**src/rtl/if_prefetch.sv**
```systemverilog
// -----------------------------------------------------------------------------
// if_prefetch -- instruction fetch unit with a small prefetch buffer.
//
// Fetches 32-bit instruction words over a Wishbone classic master port, with at
// most one bus cycle in flight. Returned words go into a first-word-fall-through
// buffer that the decode stage drains. A branch or exception redirect flushes the
// buffer and restarts fetching at the new target. A bus error is delivered as a
// tagged entry, and fetching then halts until the next redirect.
//
// Ports
//   clk_i, rst_ni                  clock, asynchronous active-low reset
//   branch_i, branch_addr_i        branch/jump redirect and its target
//   exc_i, exc_addr_i              exception/return redirect and its target
//                                  (takes priority over branch_i)
//   instr_valid_o, instr_ready_i   handshake for the buffer head entry
//   instr_o, pc_o, instr_err_o     head entry: word, address, bus-error flag
//   wbm_*                          Wishbone classic master (read-only)
// -----------------------------------------------------------------------------
module if_prefetch #(
    parameter logic [31:0] RESET_ADDR = 32'h0,
    parameter int          FIFO_DEPTH = 4
) (
    input  logic        clk_i,
    input  logic        rst_ni,
    input  logic        branch_i,
    input  logic [31:0] branch_addr_i,
    input  logic        exc_i,
    input  logic [31:0] exc_addr_i,
    output logic        instr_valid_o,
    input  logic        instr_ready_i,
    output logic [31:0] instr_o,
    output logic [31:0] pc_o,
    output logic        instr_err_o,
    input  logic [31:0] wbm_dat_i,
    input  logic        wbm_ack_i,
    input  logic        wbm_err_i,
    output logic [31:0] wbm_addr_o,
    output logic [31:0] wbm_dat_o,
    output logic [3:0]  wbm_sel_o,
    output logic        wbm_cyc_o,
    output logic        wbm_stb_o,
    output logic        wbm_we_o
);

    localparam int PTR_W = $clog2(FIFO_DEPTH);
    localparam int CNT_W = PTR_W + 1;

    typedef enum logic [1:0] {
        IDLE    = 2'd0,
        BUS     = 2'd1,
        DISCARD = 2'd2,
        HALT    = 2'd3
    } state_t;

    state_t             state_reg, state_next;
    logic [31:0]        fetch_pc_reg, fetch_pc_next;
    logic [CNT_W-1:0]   count_reg, count_next;
    logic [PTR_W-1:0]   wr_ptr_reg, wr_ptr_next;
    logic [PTR_W-1:0]   rd_ptr_reg, rd_ptr_next;

    logic [31:0]        pc_mem    [FIFO_DEPTH];
    logic [31:0]        instr_mem [FIFO_DEPTH];
    logic [FIFO_DEPTH-1:0] err_mem;

    logic               redirect;
    logic [31:0]        redirect_addr;
    logic               push;
    logic               push_err;
    logic [31:0]        push_data;
    logic               pop;

    // Exceptions win over branches; targets are always word aligned.
    assign redirect      = exc_i | branch_i;
    assign redirect_addr = (exc_i ? exc_addr_i : branch_addr_i) & 32'hFFFF_FFFC;

    assign instr_valid_o = (count_reg != '0);
    assign pop           = instr_valid_o & instr_ready_i;

    // Read-only master: these never change.
    assign wbm_we_o   = 1'b0;
    assign wbm_dat_o  = 32'h0;
    assign wbm_sel_o  = 4'hF;
    assign wbm_addr_o = fetch_pc_reg;
    // cyc/stb decode straight from the state register so that reset drops them
    // the moment rst_ni falls.
    assign wbm_cyc_o  = (state_reg == BUS) || (state_reg == DISCARD);
    assign wbm_stb_o  = wbm_cyc_o;

    // Head is forced to zero when empty so stale entries never show.
    assign instr_o     = instr_valid_o ? instr_mem[rd_ptr_reg] : 32'h0;
    assign pc_o        = instr_valid_o ? pc_mem[rd_ptr_reg]    : 32'h0;
    assign instr_err_o = instr_valid_o ? err_mem[rd_ptr_reg]   : 1'b0;

    always_ff @(posedge clk_i or negedge rst_ni) begin
        if (!rst_ni) begin
            state_reg    <= IDLE;
            fetch_pc_reg <= RESET_ADDR;
            count_reg    <= '0;
            wr_ptr_reg   <= '0;
            rd_ptr_reg   <= '0;
        end else begin
            state_reg    <= state_next;
            fetch_pc_reg <= fetch_pc_next;
            count_reg    <= count_next;
            wr_ptr_reg   <= wr_ptr_next;
            rd_ptr_reg   <= rd_ptr_next;
        end
    end

    always_comb begin
        state_next    = state_reg;
        fetch_pc_next = fetch_pc_reg;
        push          = 1'b0;
        push_err      = 1'b0;
        push_data     = 32'h0;
        case (state_reg)
            IDLE: begin
                // A request may only start while a free slot exists; with one
                // request in flight the buffer can never overflow.
                if (redirect) begin
                    fetch_pc_next = redirect_addr;
                end else if (count_reg < CNT_W'(FIFO_DEPTH)) begin
                    state_next = BUS;
                end
            end
            BUS: begin
                if (redirect) begin
                    // The outstanding response belongs to the old stream: if it
                    // arrives now it is dropped, otherwise wait it out.
                    fetch_pc_next = redirect_addr;
                    state_next    = (wbm_ack_i | wbm_err_i) ? IDLE : DISCARD;
                end else if (wbm_ack_i) begin
                    push          = 1'b1;
                    push_data     = wbm_dat_i;
                    fetch_pc_next = fetch_pc_reg + 32'd4;
                    state_next    = IDLE;
                end else if (wbm_err_i) begin
                    push       = 1'b1;
                    push_err   = 1'b1;
                    state_next = HALT;
                end
            end
            DISCARD: begin
                if (redirect) begin
                    fetch_pc_next = redirect_addr;
                end
                if (wbm_ack_i | wbm_err_i) begin
                    state_next = IDLE;
                end
            end
            HALT: begin
                if (redirect) begin
                    fetch_pc_next = redirect_addr;
                    state_next    = IDLE;
                end
            end
            default: state_next = IDLE;
        endcase
    end

    always_comb begin
        wr_ptr_next = wr_ptr_reg;
        rd_ptr_next = rd_ptr_reg;
        count_next  = count_reg;
        if (redirect) begin
            // Flush beats any same-cycle push or pop.
            wr_ptr_next = '0;
            rd_ptr_next = '0;
            count_next  = '0;
        end else begin
            if (push) begin
                wr_ptr_next = wr_ptr_reg + PTR_W'(1);
            end
            if (pop) begin
                rd_ptr_next = rd_ptr_reg + PTR_W'(1);
            end
            case ({push, pop})
                2'b10:   count_next = count_reg + CNT_W'(1);
                2'b01:   count_next = count_reg - CNT_W'(1);
                default: count_next = count_reg;
            endcase
        end
    end

    // Buffer storage: one register slot per entry.
    for (genvar gi = 0; gi < FIFO_DEPTH; gi++) begin : g_slot
        always_ff @(posedge clk_i or negedge rst_ni) begin
            if (!rst_ni) begin
                pc_mem[gi]    <= 32'h0;
                instr_mem[gi] <= 32'h0;
                err_mem[gi]   <= 1'b0;
            end else if (push && (wr_ptr_reg == PTR_W'(gi))) begin
                pc_mem[gi]    <= fetch_pc_reg;
                instr_mem[gi] <= push_data;
                err_mem[gi]   <= push_err;
            end
        end
    end

endmodule

```
**config.mk**
```make
export PLATFORM = ihp-sg13g2
export DESIGN_NAME = if_prefetch
export DESIGN_NICKNAME = d
export VERILOG_FILES = /design/src/rtl/if_prefetch.sv
export SDC_FILE = /design/constraint.sdc
export NUM_CORES = 1
export LEC_CHECK = 0
export BUFFER_PORTS_ARGS = -buffer_cell sg13g2_buf_2
export CAP_MARGIN = 20
export CORE_MARGIN = 20
export CORE_UTILIZATION = 50
export DETAILED_ROUTE_END_ITERATION = 6
export PLACE_DENSITY = 0.73
export SETUP_SLACK_MARGIN = 0.2
export SYNTH_ARGS = -nofsm -noshare
export SYNTH_HDL_FRONTEND = slang
export SYNTH_SLANG_ARGS = --single-unit
```
**constraint.sdc**
```tcl
create_clock -name clk_i -period 1.6 [get_ports clk_i]
set_clock_uncertainty 0.05 [all_clocks]
set_input_delay 0.32 -clock clk_i [delete_from_list [all_inputs] [get_ports clk_i]]
set_output_delay 0.32 -clock clk_i [all_outputs]
set_load 0.02 [all_outputs]
```
==> results.py, run 1 <==
metrics = {
    "timing": {
        "max_fanout_violation_count": 0,
        "hold_slack_ps": 144,
        "grt_setup_unrepaired": "yes",
        "timing.setup.tns_ps": 0,
        "max_slew_margin": 0.899,
        "hold_viol_final": 0,
        "timing.final.setup_violations": 0,
        "slew_violations": 0,
        "tightest_slew_ps": 253,
        "max_freq_mhz": 642,
        "period_minus_slack_ps": 1560,
        "fin_crit_sh": 0.974,
    },
    "critical_path": {
        "critical_path_required_ps": 1230,
        "worst-r2r-cell-count": 9,
        "worstSetupPathType": "reg2out",
        "peak_fanout_along_the_critical_path": 7,
        "critPathCaptureType": "output pin",
        "data_arrival_critical_path_ps": 1190,
        "nature_of_the_critical_path_startpoint": "flop",
    },
    "synthesis": {
        "syn_area_mm2": 0.0263,
        "post-synth-top-area-cell": "sg13g2_dfrbpq_1",
        "syn_area_per_cell_um2": 22.4,
        "ys_seq_elements": 291,
        "synth.lib_cells_used.distinct": 38,
        "netlist.area_leader.share": 0.541,
        "netlist_instances": 1173,
        "ys.flop_type": "sg13g2_dfrbpq_1",
        "synth_warnings": 1,
        "post_synth_main_area_contributors": "sg13g2_dfrbpq_1 (54%), sg13g2_mux2_1 (16%), sg13g2_mux4_1 (9.1%), sg13g2_and2_1 (3.6%), sg13g2_buf_1 (2.7%)",
        "seq_area_frac_synth": 0.541,
    },
    "grt": {
        "global_route.usage.total": 0.0940,
        "grt_first_pass_wirelength_mm": 80.1,
        "globalRouteOverflowTotal": 0,
        "initial_antenna_violation_count": 0,
        "first_global_vias": 10842,
        "largest_net_degree_at_the_start_of_global_routing": 9,
    },
    "floorplan": {
        "tap_cells": 0,
        "initial_core_util": 0.507,
        "die_w_um": 269,
        "floorplan.core_area_mm2": 0.0519,
        "row_count": 60,
        "die_area_mm2": 0.0726,
        "fp.dieH_um": 269,
        "top_level_port_count": 240,
    },
    "clock_tree": {
        "max-clock-path-buffers": 3,
        "post_cts_hold_buffer_count": 0,
        "numCtsBuffers": 46,
        "tritoncts": "built",
        "cts_max_level": 3,
        "clock-root-buffer": "sg13g2_buf_8",
        "clkSlewWorstSetupHoldPaths_ps": 30,
        "cts.sink_count": 291,
        "worstSkewPairLatency_ps": 310,
    },
    "cells_and_area": {
        "finalNonFillerCells": 1575,
        "flow.area_growth_from_synthesis_pct": 24.8,
        "antenna_cells": 0,
        "registers.top_by_ff_count": "instr_mem",
        "fraction_of_final_layout_cells_sized_beyond_drive_strength_1": 0.250,
        "layout.nets": 1676,
        "largest_reg_flops": 128,
    },
    "detailed_routing": {
        "metal2_length_mm": 27.1,
        "drt_pre_antenna_iters": 5,
        "via_count": 9980,
        "drt_iter0_markers": 407,
        "post_drt_wl_per_cell_um": 34.1,
        "detailed_routed_wire_length_on_metal4_um": 975,
        "drc": 0,
        "wl_metal3_mm": 25.5,
        "average_via_count_per_standard_cell": 6.34,
        "routed_wl_mm": 53.7,
        "drtAntennaViolNets": 0,
    },
    "placement": {
        "post-dp-hpwl_mm": 41.1,
        "routabilityCongestion": 0.581,
        "io_buffer_count": 194,
        "numPlacedInstances": 1481,
    },
    "run_status": {
        "result_of_the_run": "complete, no violations",
    },
    "power": {
        "cellLeakagePower_nw": 1500,
        "peakVddDrop_mv": 7.59,
        "power_density_mw_per_mm2": 550,
        "post-layout-total-power_mw": 18.1,
    },
    "hold_path": {
        "hold_path_depth": 3,
        "hold_class": "in2reg",
    },
    "job": {
        "maxCapViolCount": 0,
    },
}
-- cell families (layout without fill, tap and decap cells) --
family / Yosys count / in the layout / synth area share
xor gates and xnor gates: 11 / 11 / 0.00606
and+or+nand+nor: 273 / 273 / 0.0921
AOI/OAI and AO/OA: 120 / 120 / 0.0471
other: 2 / 41 / 0.000551
buffers and inverters: 179 / 542 / 0.0600
muxes: 297 / 297 / 0.253
DFF: 291 / 291 / 0.541
-- power by group --
part           switching [mW]  internal (mW)  total (mW)
Sequential              0.138           10.3        10.5
Combinational           0.696          0.669        1.37
Clock                    2.11           4.12        6.23
Total                    2.94           15.1        18.1
-- cells in the mapped netlist, types with 3 or more instances --
master	n
sg13g2_nand4_1	12
sg13g2_xor2_1	7
sg13g2_nand2_1	55
sg13g2_a22oi_1	7
sg13g2_buf_1	98
sg13g2_a21oi_1	31
sg13g2_and2_1	105
sg13g2_and3_1	6
sg13g2_dfrbpq_1	291
sg13g2_nor2b_1	10
sg13g2_mux2_2	5
sg13g2_buf_8	3
sg13g2_nor4_2	3
sg13g2_xnor2_1	4
sg13g2_a221oi_1	22
sg13g2_mux2_1	229
sg13g2_nor2_1	35
sg13g2_nor3_1	9
sg13g2_or2_1	3
sg13g2_nand3_1	12
sg13g2_mux4_1	63
sg13g2_inv_1	24
sg13g2_a21o_1	4
sg13g2_o21ai_1	55
sg13g2_nand2b_1	15
sg13g2_buf_4	25
sg13g2_buf_2	27
-- worst max-delay path: stages (launching register included) --
cell	delay, ps
sg13g2_dfrbpq_2	210
sg13g2_buf_16	100
sg13g2_buf_16	80
sg13g2_buf_16	80
sg13g2_mux4_1	240
sg13g2_and2_1	100
sg13g2_buf_8	80
-- metal layers --
layer | track usage | part of all wire | vias to the layer above
Metal1 | - | - | 5189
Metal2 | 0.216 | 0.51 | 4609
Metal3 | 0.164 | 0.48 | 178
Metal4 | 0.000594 | 0.018 | 4
Metal5 | 0 | 0.00056 | -
-- final timing paths --
| path | start | to | slack, ps |
|---|---|---|---|
| setup / recovery | rd_ptr_reg[0] | instr_o[20] | 40 |
| hold / removal | exc_addr_i[28] | wbm_addr_o[28] | 140 |
| setup reg to reg | state_reg[1] | instr_mem[66] | 240 |
| hold reg to reg | pc_mem[120] | pc_mem[120] | 230 |
| max in group asynchronous | rst_ni | pc_mem[51] | 720 |
| min in group asynchronous | rst_ni | pc_mem[57] | 220 |
-- timing repair --
| action | 4_1_cts | 5_1_grt |
|---|---|---|
| pin swaps | 5 | 34 |
| setup buffers | 15 | 29 |
| setup endpoints to repair | 81 | 278 |
| gates resized for setup | 79 | 59 |
-- cell usage in the layout (no fill, tap or decap), types with 26 or more instances in the layout --
cell,instances
sg13g2_mux2_1,229
sg13g2_nor2_1,33
sg13g2_buf_16,57
sg13g2_tielo,37
sg13g2_mux4_1,63
sg13g2_a21oi_1,31
sg13g2_buf_8,71
sg13g2_o21ai_1,55
sg13g2_nand2_1,54
sg13g2_dfrbpq_1,276
sg13g2_buf_1,162
sg13g2_and2_1,99
sg13g2_buf_4,26
sg13g2_buf_2,202
-- area by class of cell --
cell class | count | area (µm²)
Tie cell | 41 | 298
Multi-Input combinational cell | 701 | 10500
Fill cell | 2333 | 19100
Timing Repair Buffer | 468 | 5570
Clock buffer | 50 | 2070
Sequential cell | 291 | 14300
Inverter | 24 | 131
-- per-stage QoR --
step	setup slack [ps]	util	cell area, µm²
2_1_floorplan	206	-	26700
3_3_place_gp	-32.9	0.560	29100
3_5_place_dp	-61.9	0.560	29100
4_1_cts	3.61	0.617	32000
5_1_grt	-42.8	0.633	32900
6_report	42.0	0.633	32900
No activity file was read; power rests on OpenSTA's default activity.
==> run 2, diff against run 1 <==
--- a/config.mk
+++ b/config.mk
@@ -11,6 +11,7 @@
 export CORE_UTILIZATION = 50
 export DETAILED_ROUTE_END_ITERATION = 6
 export PLACE_DENSITY = 0.73
+export RECOVER_POWER = 50
 export SETUP_SLACK_MARGIN = 0.2
 export SYNTH_ARGS = -nofsm -noshare
 export SYNTH_HDL_FRONTEND = slang
==> results.py, run 2 (synthesized netlist as in run 1, its figures left out) <==
metrics = {
    "critical_path": {
        "crit_slowest_cell": "sg13g2_mux4_1",
        "worst-r2r-cell-count": 7,
        "data_arrival_critical_path_ps": 1180,
        "critPathBufInv": 4,
        "reg2reg_from": "state_reg[1]",
        "crit_family": "buffers and inverters",
        "r2r_setup_slack_ps": 90,
        "worstSetupPathType": "reg2out",
        "critPathCaptureType": "output pin",
        "critPathMaxStageDelay_ps": 230,
        "nature_of_the_critical_path_startpoint": "flop",
        "sequence_of_cells_on_the_critical_path": "buf_16 > buf_16 > buf_16 > mux4_1 > and2_1 > buf_2",
        "peak_fanout_along_the_critical_path": 7,
        "reg_to_reg_endpoint": "instr_mem[5]",
        "critPathMostFrequentCell": "sg13g2_buf_16",
        "critical_path_required_ps": 1230,
    },
    "detailed_routing": {
        "drt_iter0_markers": 434,
        "drt_pre_antenna_iters": 5,
        "detailed_routed_wire_length_on_metal4_um": 718,
        "routed_wl_mm": 53.7,
        "average_via_count_per_standard_cell": 6.32,
        "post_drt_wl_per_cell_um": 34.1,
        "via_count": 9955,
        "drc": 0,
        "wl_metal3_mm": 25.5,
        "metal2_length_mm": 27.5,
        "drtAntennaViolNets": 0,
    },
    "clock_tree": {
        "cts_max_level": 3,
        "clock-root-buffer": "sg13g2_buf_8",
        "worstSkewPairLatency_ps": 310,
        "numCtsBuffers": 46,
        "clkSlewWorstSetupHoldPaths_ps": 30,
        "cts.sink_count": 291,
        "max-clock-path-buffers": 3,
        "tritoncts": "built",
    },
    "cells_and_area": {
        "final_cell_area_mm2": 0.0327,
        "layout.cells.most_common_list": "sg13g2_dfrbpq_1 (277), sg13g2_mux2_1 (229), sg13g2_buf_1 (191)",
        "flow.area_growth_from_synthesis_pct": 24.4,
        "antenna_cells": 0,
        "largest_reg_flops": 128,
        "layout.nets": 1676,
        "multi_input_area_mm2": 0.0105,
        "registers.top_by_ff_count": "instr_mem",
        "finalNonFillerCells": 1575,
        "final-seq-area_mm2": 0.0143,
        "layout.cells.most_common": "sg13g2_dfrbpq_1",
        "fraction_of_final_layout_cells_sized_beyond_drive_strength_1": 0.230,
        "filler_cell_count": 2349,
    },
    "timing": {
        "tightest_slew_ps": 275,
        "hold_slack_ps": 145,
        "slew_violations": 0,
        "timing.final.setup_violations": 0,
        "timing.setup.tns_ps": 0,
        "max_slew_margin": 0.890,
        "period_minus_slack_ps": 1550,
        "max_freq_mhz": 644,
        "hold_viol_final": 0,
        "grt_setup_unrepaired": "yes",
        "max_fanout_violation_count": 0,
        "fin_crit_sh": 0.970,
    },
    "placement": {
        "numPlacedInstances": 1481,
        "routabilityCongestion": 0.581,
        "post-dp-hpwl_mm": 41.1,
        "place_area_mm2": 0.0291,
        "io_buffer_count": 194,
    },
    "power": {
        "power_density_mw_per_mm2": 551,
        "peakVddDrop_mv": 7.60,
        "cellLeakagePower_nw": 1500,
        "post-layout-total-power_mw": 18.1,
    },
    "floorplan": {
        "top_level_port_count": 240,
        "row_count": 60,
        "floorplan.core_area_mm2": 0.0519,
        "initial_core_util": 0.507,
        "die_area_mm2": 0.0726,
        "die_w_um": 269,
        "tap_cells": 0,
        "fp.dieH_um": 269,
    },
    "job": {
        "maxCapViolCount": 0,
    },
    "grt": {
        "globalRouteOverflowTotal": 0,
        "largest_net_degree_at_the_start_of_global_routing": 9,
        "first_global_vias": 10842,
        "grt_first_pass_wirelength_mm": 80.1,
        "global_route.usage.total": 0.0940,
        "initial_antenna_violation_count": 0,
    },
    "hold_path": {
        "hold_class": "in2reg",
        "hold_crit_start": "exc_addr_i[28]",
        "hold_path_depth": 3,
        "hold_path_end": "wbm_addr_o[28]",
    },
    "run_status": {
        "result_of_the_run": "complete, no violations",
    },
}
==> run 2: changes by cell type in the layout (fill, tap and decap cells not counted) <==
cell	previous run	this run
sg13g2_buf_4	26	19
sg13g2_dfrbpq_1	276	277
sg13g2_nor2_2	3	2
sg13g2_buf_2	202	182
sg13g2_dfrbpq_2	15	14
sg13g2_buf_8	71	69
sg13g2_nor2_1	33	34
sg13g2_buf_1	162	191
==> run 2: final cells by class <==
class | instances | area share
inverter | 24 | 0.00399
clock buffer | 50 | 0.0633
timing repair buffer | 468 | 0.167
tie | 41 | 0.00909
multi-input combinational | 701 | 0.321
sequential | 291 | 0.436
==> run 2: layer usage <==
layer / part of all wire / global-route usage / vias up
Metal1: - / - / 5190
Metal5: 0.00052 / 0 / -
Metal4: 0.013 / 0.000594 / 2
Metal3: 0.47 / 0.164 / 138
Metal2: 0.51 / 0.216 / 4625
==> run 2: worst max path at each step <==
| stage | startpoint | cells past startpoint | endpoint |
|---|---|---|---|
| after floorplan | wbm_ack_i | 8 | pc_mem[95] |
| after global placement | exc_i | 7 | instr_mem[47] |
| after detailed placement | exc_i | 7 | instr_mem[47] |
| after CTS | rd_ptr_reg[0] | 6 | instr_o[1] |
| after global routing | rd_ptr_reg[0] | 5 | pc_o[6] |
| final | rd_ptr_reg[0] | 6 | instr_o[24] |
==> run 2: power breakdown <==
part,internal (mW),total [mW],switching [mW]
Sequential,10.3,10.5,0.139
Combinational,0.656,1.35,0.697
Clock,4.12,6.23,2.11
==> run 2: repair_timing <==
action | 4_1_cts | 5_1_grt
setup buffers | 15 | 29
hold buffers | 0 | 0
hold endpoints to repair | 0 | 0
setup endpoints to repair | 81 | 278
gates resized for setup | 79 | 59
pin swaps | 5 | 34
==> run 2: tightest hold or removal path, delay by kind of cell <==
family	cells	cell delay, ps
buffers and inverters	1	60
AND/OR/NAND/NOR	1	50
AO/OA/AOI/OAI	1	40
==> run 2: metrics by stage <==
stage / worst slack (ps) / utilization
2_1_floorplan: 206 / -
3_3_place_gp: -32.9 / 0.560
4_1_cts: 3.61 / 0.617
6_report: 47.4 / 0.631
5_1_grt: -42.8 / 0.631
3_5_place_dp: -61.9 / 0.560
==> run 3, diff against run 2 <==
--- a/config.mk
+++ b/config.mk
@@ -5,6 +5,7 @@
 export SDC_FILE = /design/constraint.sdc
 export NUM_CORES = 1
 export LEC_CHECK = 0
+export ABC_AREA = 1
 export BUFFER_PORTS_ARGS = -buffer_cell sg13g2_buf_2
 export CAP_MARGIN = 20
 export CORE_MARGIN = 20
==> constraint.sdc (replaced) <==
create_clock -name clk_i -period 1.45 [get_ports clk_i]
set_clock_uncertainty 0.05 [all_clocks]
set_input_delay 0.29 -clock clk_i [delete_from_list [all_inputs] [get_ports clk_i]]
set_output_delay 0.29 -clock clk_i [all_outputs]
set_load 0.02 [all_outputs]
==> results.py, run 3 <==
metrics = {
    "critical_path": {
        "sequence_of_cells_on_the_critical_path": "nand3_1 > nor3_2 > buf_1 > nand4_1 > buf_4 > nor3_2 > nand4_1 > buf_2 > nor3_2 > nand4_1 > buf_2 > buf_8 > nor2_2 > inv_2 > o21ai_1 > nand3b_1 > a22oi_1",
        "critPathMaxStageDelay_ps": 180,
        "worstSetupPathType": "reg2reg",
        "peak_fanout_along_the_critical_path": 2,
        "crit_slowest_cell": "sg13g2_dfrbpq_2",
        "crit_family": "simple AND/OR/NAND/NOR gates",
        "critPathBufInv": 6,
        "critical_path_required_ps": 1560,
        "data_arrival_critical_path_ps": 2500,
        "nature_of_the_critical_path_startpoint": "flop",
        "critPathCaptureType": "flop",
    },
    "cells_and_area": {
        "fraction_of_final_layout_cells_sized_beyond_drive_strength_1": 0.404,
        "layout.cells.most_common": "sg13g2_o21ai_1",
        "registers.top_by_ff_count": "instr_mem",
        "layout.cells.most_common_list": "sg13g2_o21ai_1 (286), sg13g2_dfrbpq_1 (282), sg13g2_buf_1 (209)",
        "flow.area_growth_from_synthesis_pct": 60.4,
        "largest_reg_flops": 128,
        "final_cell_area_mm2": 0.0425,
        "antenna_cells": 0,
        "layout.nets": 2426,
    },
    "synthesis": {
        "post-synth-top-count-cell": "sg13g2_dfrbpq_1",
        "ys.flop_type": "sg13g2_dfrbpq_1",
        "syn_area_per_cell_um2": 15.5,
        "syn_area_mm2": 0.0265,
        "post_synth_main_area_contributors": "sg13g2_dfrbpq_1 (54%), sg13g2_o21ai_1 (9.8%), sg13g2_a21oi_1 (8.6%), sg13g2_nand2_1 (4.9%), sg13g2_mux2_1 (4.4%)",
        "seq_area_frac_synth": 0.538,
        "netlist.area_leader.share": 0.538,
        "synth_common_cells": "sg13g2_dfrbpq_1 (291), sg13g2_o21ai_1 (286), sg13g2_a21oi_1 (251), sg13g2_nand2_1 (180), sg13g2_inv_1 (157)",
        "synth.lib_cells_used.distinct": 26,
        "ys_seq_elements": 291,
        "post-synth-top-area-cell": "sg13g2_dfrbpq_1",
        "netlist_instances": 1706,
        "synth_warnings": 1,
    },
    "power": {
        "p_sw_frac": 0.264,
        "combPwrFrac": 0.308,
        "peakVddDrop_mv": 11.2,
        "p_int_mw": 21.6,
        "cellLeakagePower_nw": 1170,
        "p_seq_frac": 0.450,
        "power_density_mw_per_mm2": 689,
        "p_switching_mw": 7.74,
        "power.share.clock": 0.242,
    },
    "floorplan": {
        "tap_cells": 0,
        "fp.dieH_um": 270,
        "die_area_mm2": 0.0730,
        "initial_core_util": 0.508,
        "row_count": 60,
        "top_level_port_count": 240,
        "floorplan.core_area_mm2": 0.0521,
        "die_w_um": 270,
    },
    "placement": {
        "post-dp-hpwl_mm": 47.1,
        "dp_slack_ps": -571,
        "routabilityCongestion": 0.575,
        "place_area_mm2": 0.0319,
        "io_buffer_count": 194,
    },
    "timing": {
        "hold_viol_final": 0,
        "timing.final.setup_violations": 204,
        "max_fanout_violation_count": 0,
        "period_minus_slack_ps": 2390,
        "max_freq_mhz": 419,
        "setup_slack_ps": -936,
        "slew_violations": 0,
        "timing.setup.tns_ps": -31140,
        "fin_crit_sh": 1.65,
        "tightest_slew_ps": 309,
        "grt_setup_unrepaired": "yes",
        "max_slew_margin": 0.877,
    },
    "detailed_routing": {
        "post_drt_wl_per_cell_um": 35.9,
        "drc": 0,
        "routed_wl_mm": 83.4,
        "metal2_length_mm": 43.5,
        "drtAntennaViolNets": 0,
        "wl_metal3_mm": 31.4,
        "drt_iter0_markers": 1317,
        "drt_pre_antenna_iters": 4,
        "detailed_routed_wire_length_on_metal4_mm": 8.36,
        "average_via_count_per_standard_cell": 6.84,
        "via_count": 15905,
    },
    "grt": {
        "initial_antenna_violation_count": 0,
        "global_route.usage.total": 0.125,
        "largest_net_degree_at_the_start_of_global_routing": 9,
        "globalRouteOverflowTotal": 0,
        "grt_first_pass_wirelength_mm": 108,
        "first_global_vias": 14651,
    },
    "run_status": {
        "result_of_the_run": "complete, but fails checks",
        "violations_in_the_final_reports": "negative setup slack",
    },
    "job": {
        "maxCapViolCount": 0,
    },
    "clock_tree": {
        "max-clock-path-buffers": 3,
        "post_cts_hold_buffer_count": 0,
        "clock-root-buffer": "sg13g2_buf_8",
        "worstSkewPairLatency_ps": 310,
        "numCtsBuffers": 46,
        "tritoncts": "built",
        "clkSlewWorstSetupHoldPaths_ps": 30,
        "cts.sink_count": 291,
        "cts_max_level": 3,
    },
    "hold_path": {
        "hold_class": "in2reg",
    },
}
-- run 3: cell types whose count changed in the layout (fill, tap and decap cells not counted), moves of 76 or more --
cell	change
sg13g2_a21oi_2	+173
sg13g2_o21ai_1	+231
sg13g2_nor2_2	+76
sg13g2_inv_1	+119
sg13g2_nand2_2	+92
sg13g2_mux2_1	-165
sg13g2_buf_16	+129
sg13g2_and2_1	-97
-- run 3: layout make-up --
| class | count | area [µm²] |
|---|---|---|
| timing repair buffer | 696 | 13100 |
| clock buffer | 50 | 2070 |
| tie | 41 | 298 |
| multi-input combinational | 1090 | 11800 |
| fill | 1567 | 9630 |
| sequential | 291 | 14300 |
| inverter | 157 | 933 |
-- run 3: cells by family (layout without fill, tap and decap cells) --
family | count (synthesis) | count (layout) | synth area share
muxes | 64 | 64 | 0.0438
DFF | 291 | 291 | 0.538
other | 2 | 41 | 0.000548
AOI/OAI and AO/OA | 554 | 554 | 0.191
buffers and inverters | 323 | 903 | 0.0797
and+or+nand+nor | 459 | 459 | 0.140
xor gates and xnor gates | 13 | 13 | 0.00712
-- run 3: power groups by stage --
stage | combinational, mW | sequential, mW | clock (mW)
2_1_floorplan | 3.51 | 13.1 | 0
5_1_grt | 9.52 | 13.3 | 7.29
3_3_place_gp | 5.77 | 13.1 | 0
3_5_place_dp | 5.88 | 13.1 | 0
4_1_cts | 7.91 | 13.1 | 6.93
6_report | 9.02 | 13.2 | 7.09
-- run 3: worst register-to-register path: stages (launching register included) --
cell and delay, ps:
sg13g2_dfrbpq_2 180, sg13g2_nand3_1 180, sg13g2_nor3_2 170, sg13g2_buf_1 120
sg13g2_nand4_1 130, sg13g2_buf_4 130, sg13g2_nor3_2 100, sg13g2_nand4_1 140
sg13g2_buf_2 120, sg13g2_nor3_2 130, sg13g2_nand4_1 150, sg13g2_buf_2 120
sg13g2_buf_8 80, sg13g2_nor2_2 70, sg13g2_inv_2 50, sg13g2_o21ai_1 90
sg13g2_nand3b_1 120, sg13g2_a22oi_1 120
-- run 3: per-stage QoR --
step	hold WS (ps)	std cells	utilization	power, mW
global placement	224	2122	0.611	18.8
global route	176	2325	0.815	30.1
finish	198	2325	0.815	29.3
detailed placement	229	2124	0.611	19.0
CTS	170	2277	0.765	27.9
floorplan	214	1745	-	16.6
-- run 3: repair_timing --
item / in CTS / in global routing
endpoints found under the hold margin: 0 / 0
endpoints found under the setup margin: 343 / 353
gates resized for setup: 521 / 275
setup buffers: 103 / 48
pin swaps: 80 / 93
-- run 3: worst paths after layout --
kind	start	endpoint	slack [ps]	cells after the start
max in group asynchronous	rst_ni	pc_mem[91]	130	4
min	wbm_dat_i[19]	instr_mem[51]	200	4
min reg2reg	pc_mem[10]	pc_mem[10]	240	2
min in group asynchronous	rst_ni	instr_mem[29]	490	2
max reg2reg	wbm_addr_o[2]	wbm_addr_o[28]	-940	17
max	wbm_addr_o[2]	wbm_addr_o[28]	-940	17
-- run 3: metal layers --
layer | up-vias | track usage | part of all wire
Metal5 | - | 0 | 0.0014
Metal2 | 7752 | 0.332 | 0.52
Metal1 | 7072 | - | -
Metal4 | 25 | 0.00706 | 0.10
Metal3 | 1056 | 0.178 | 0.38
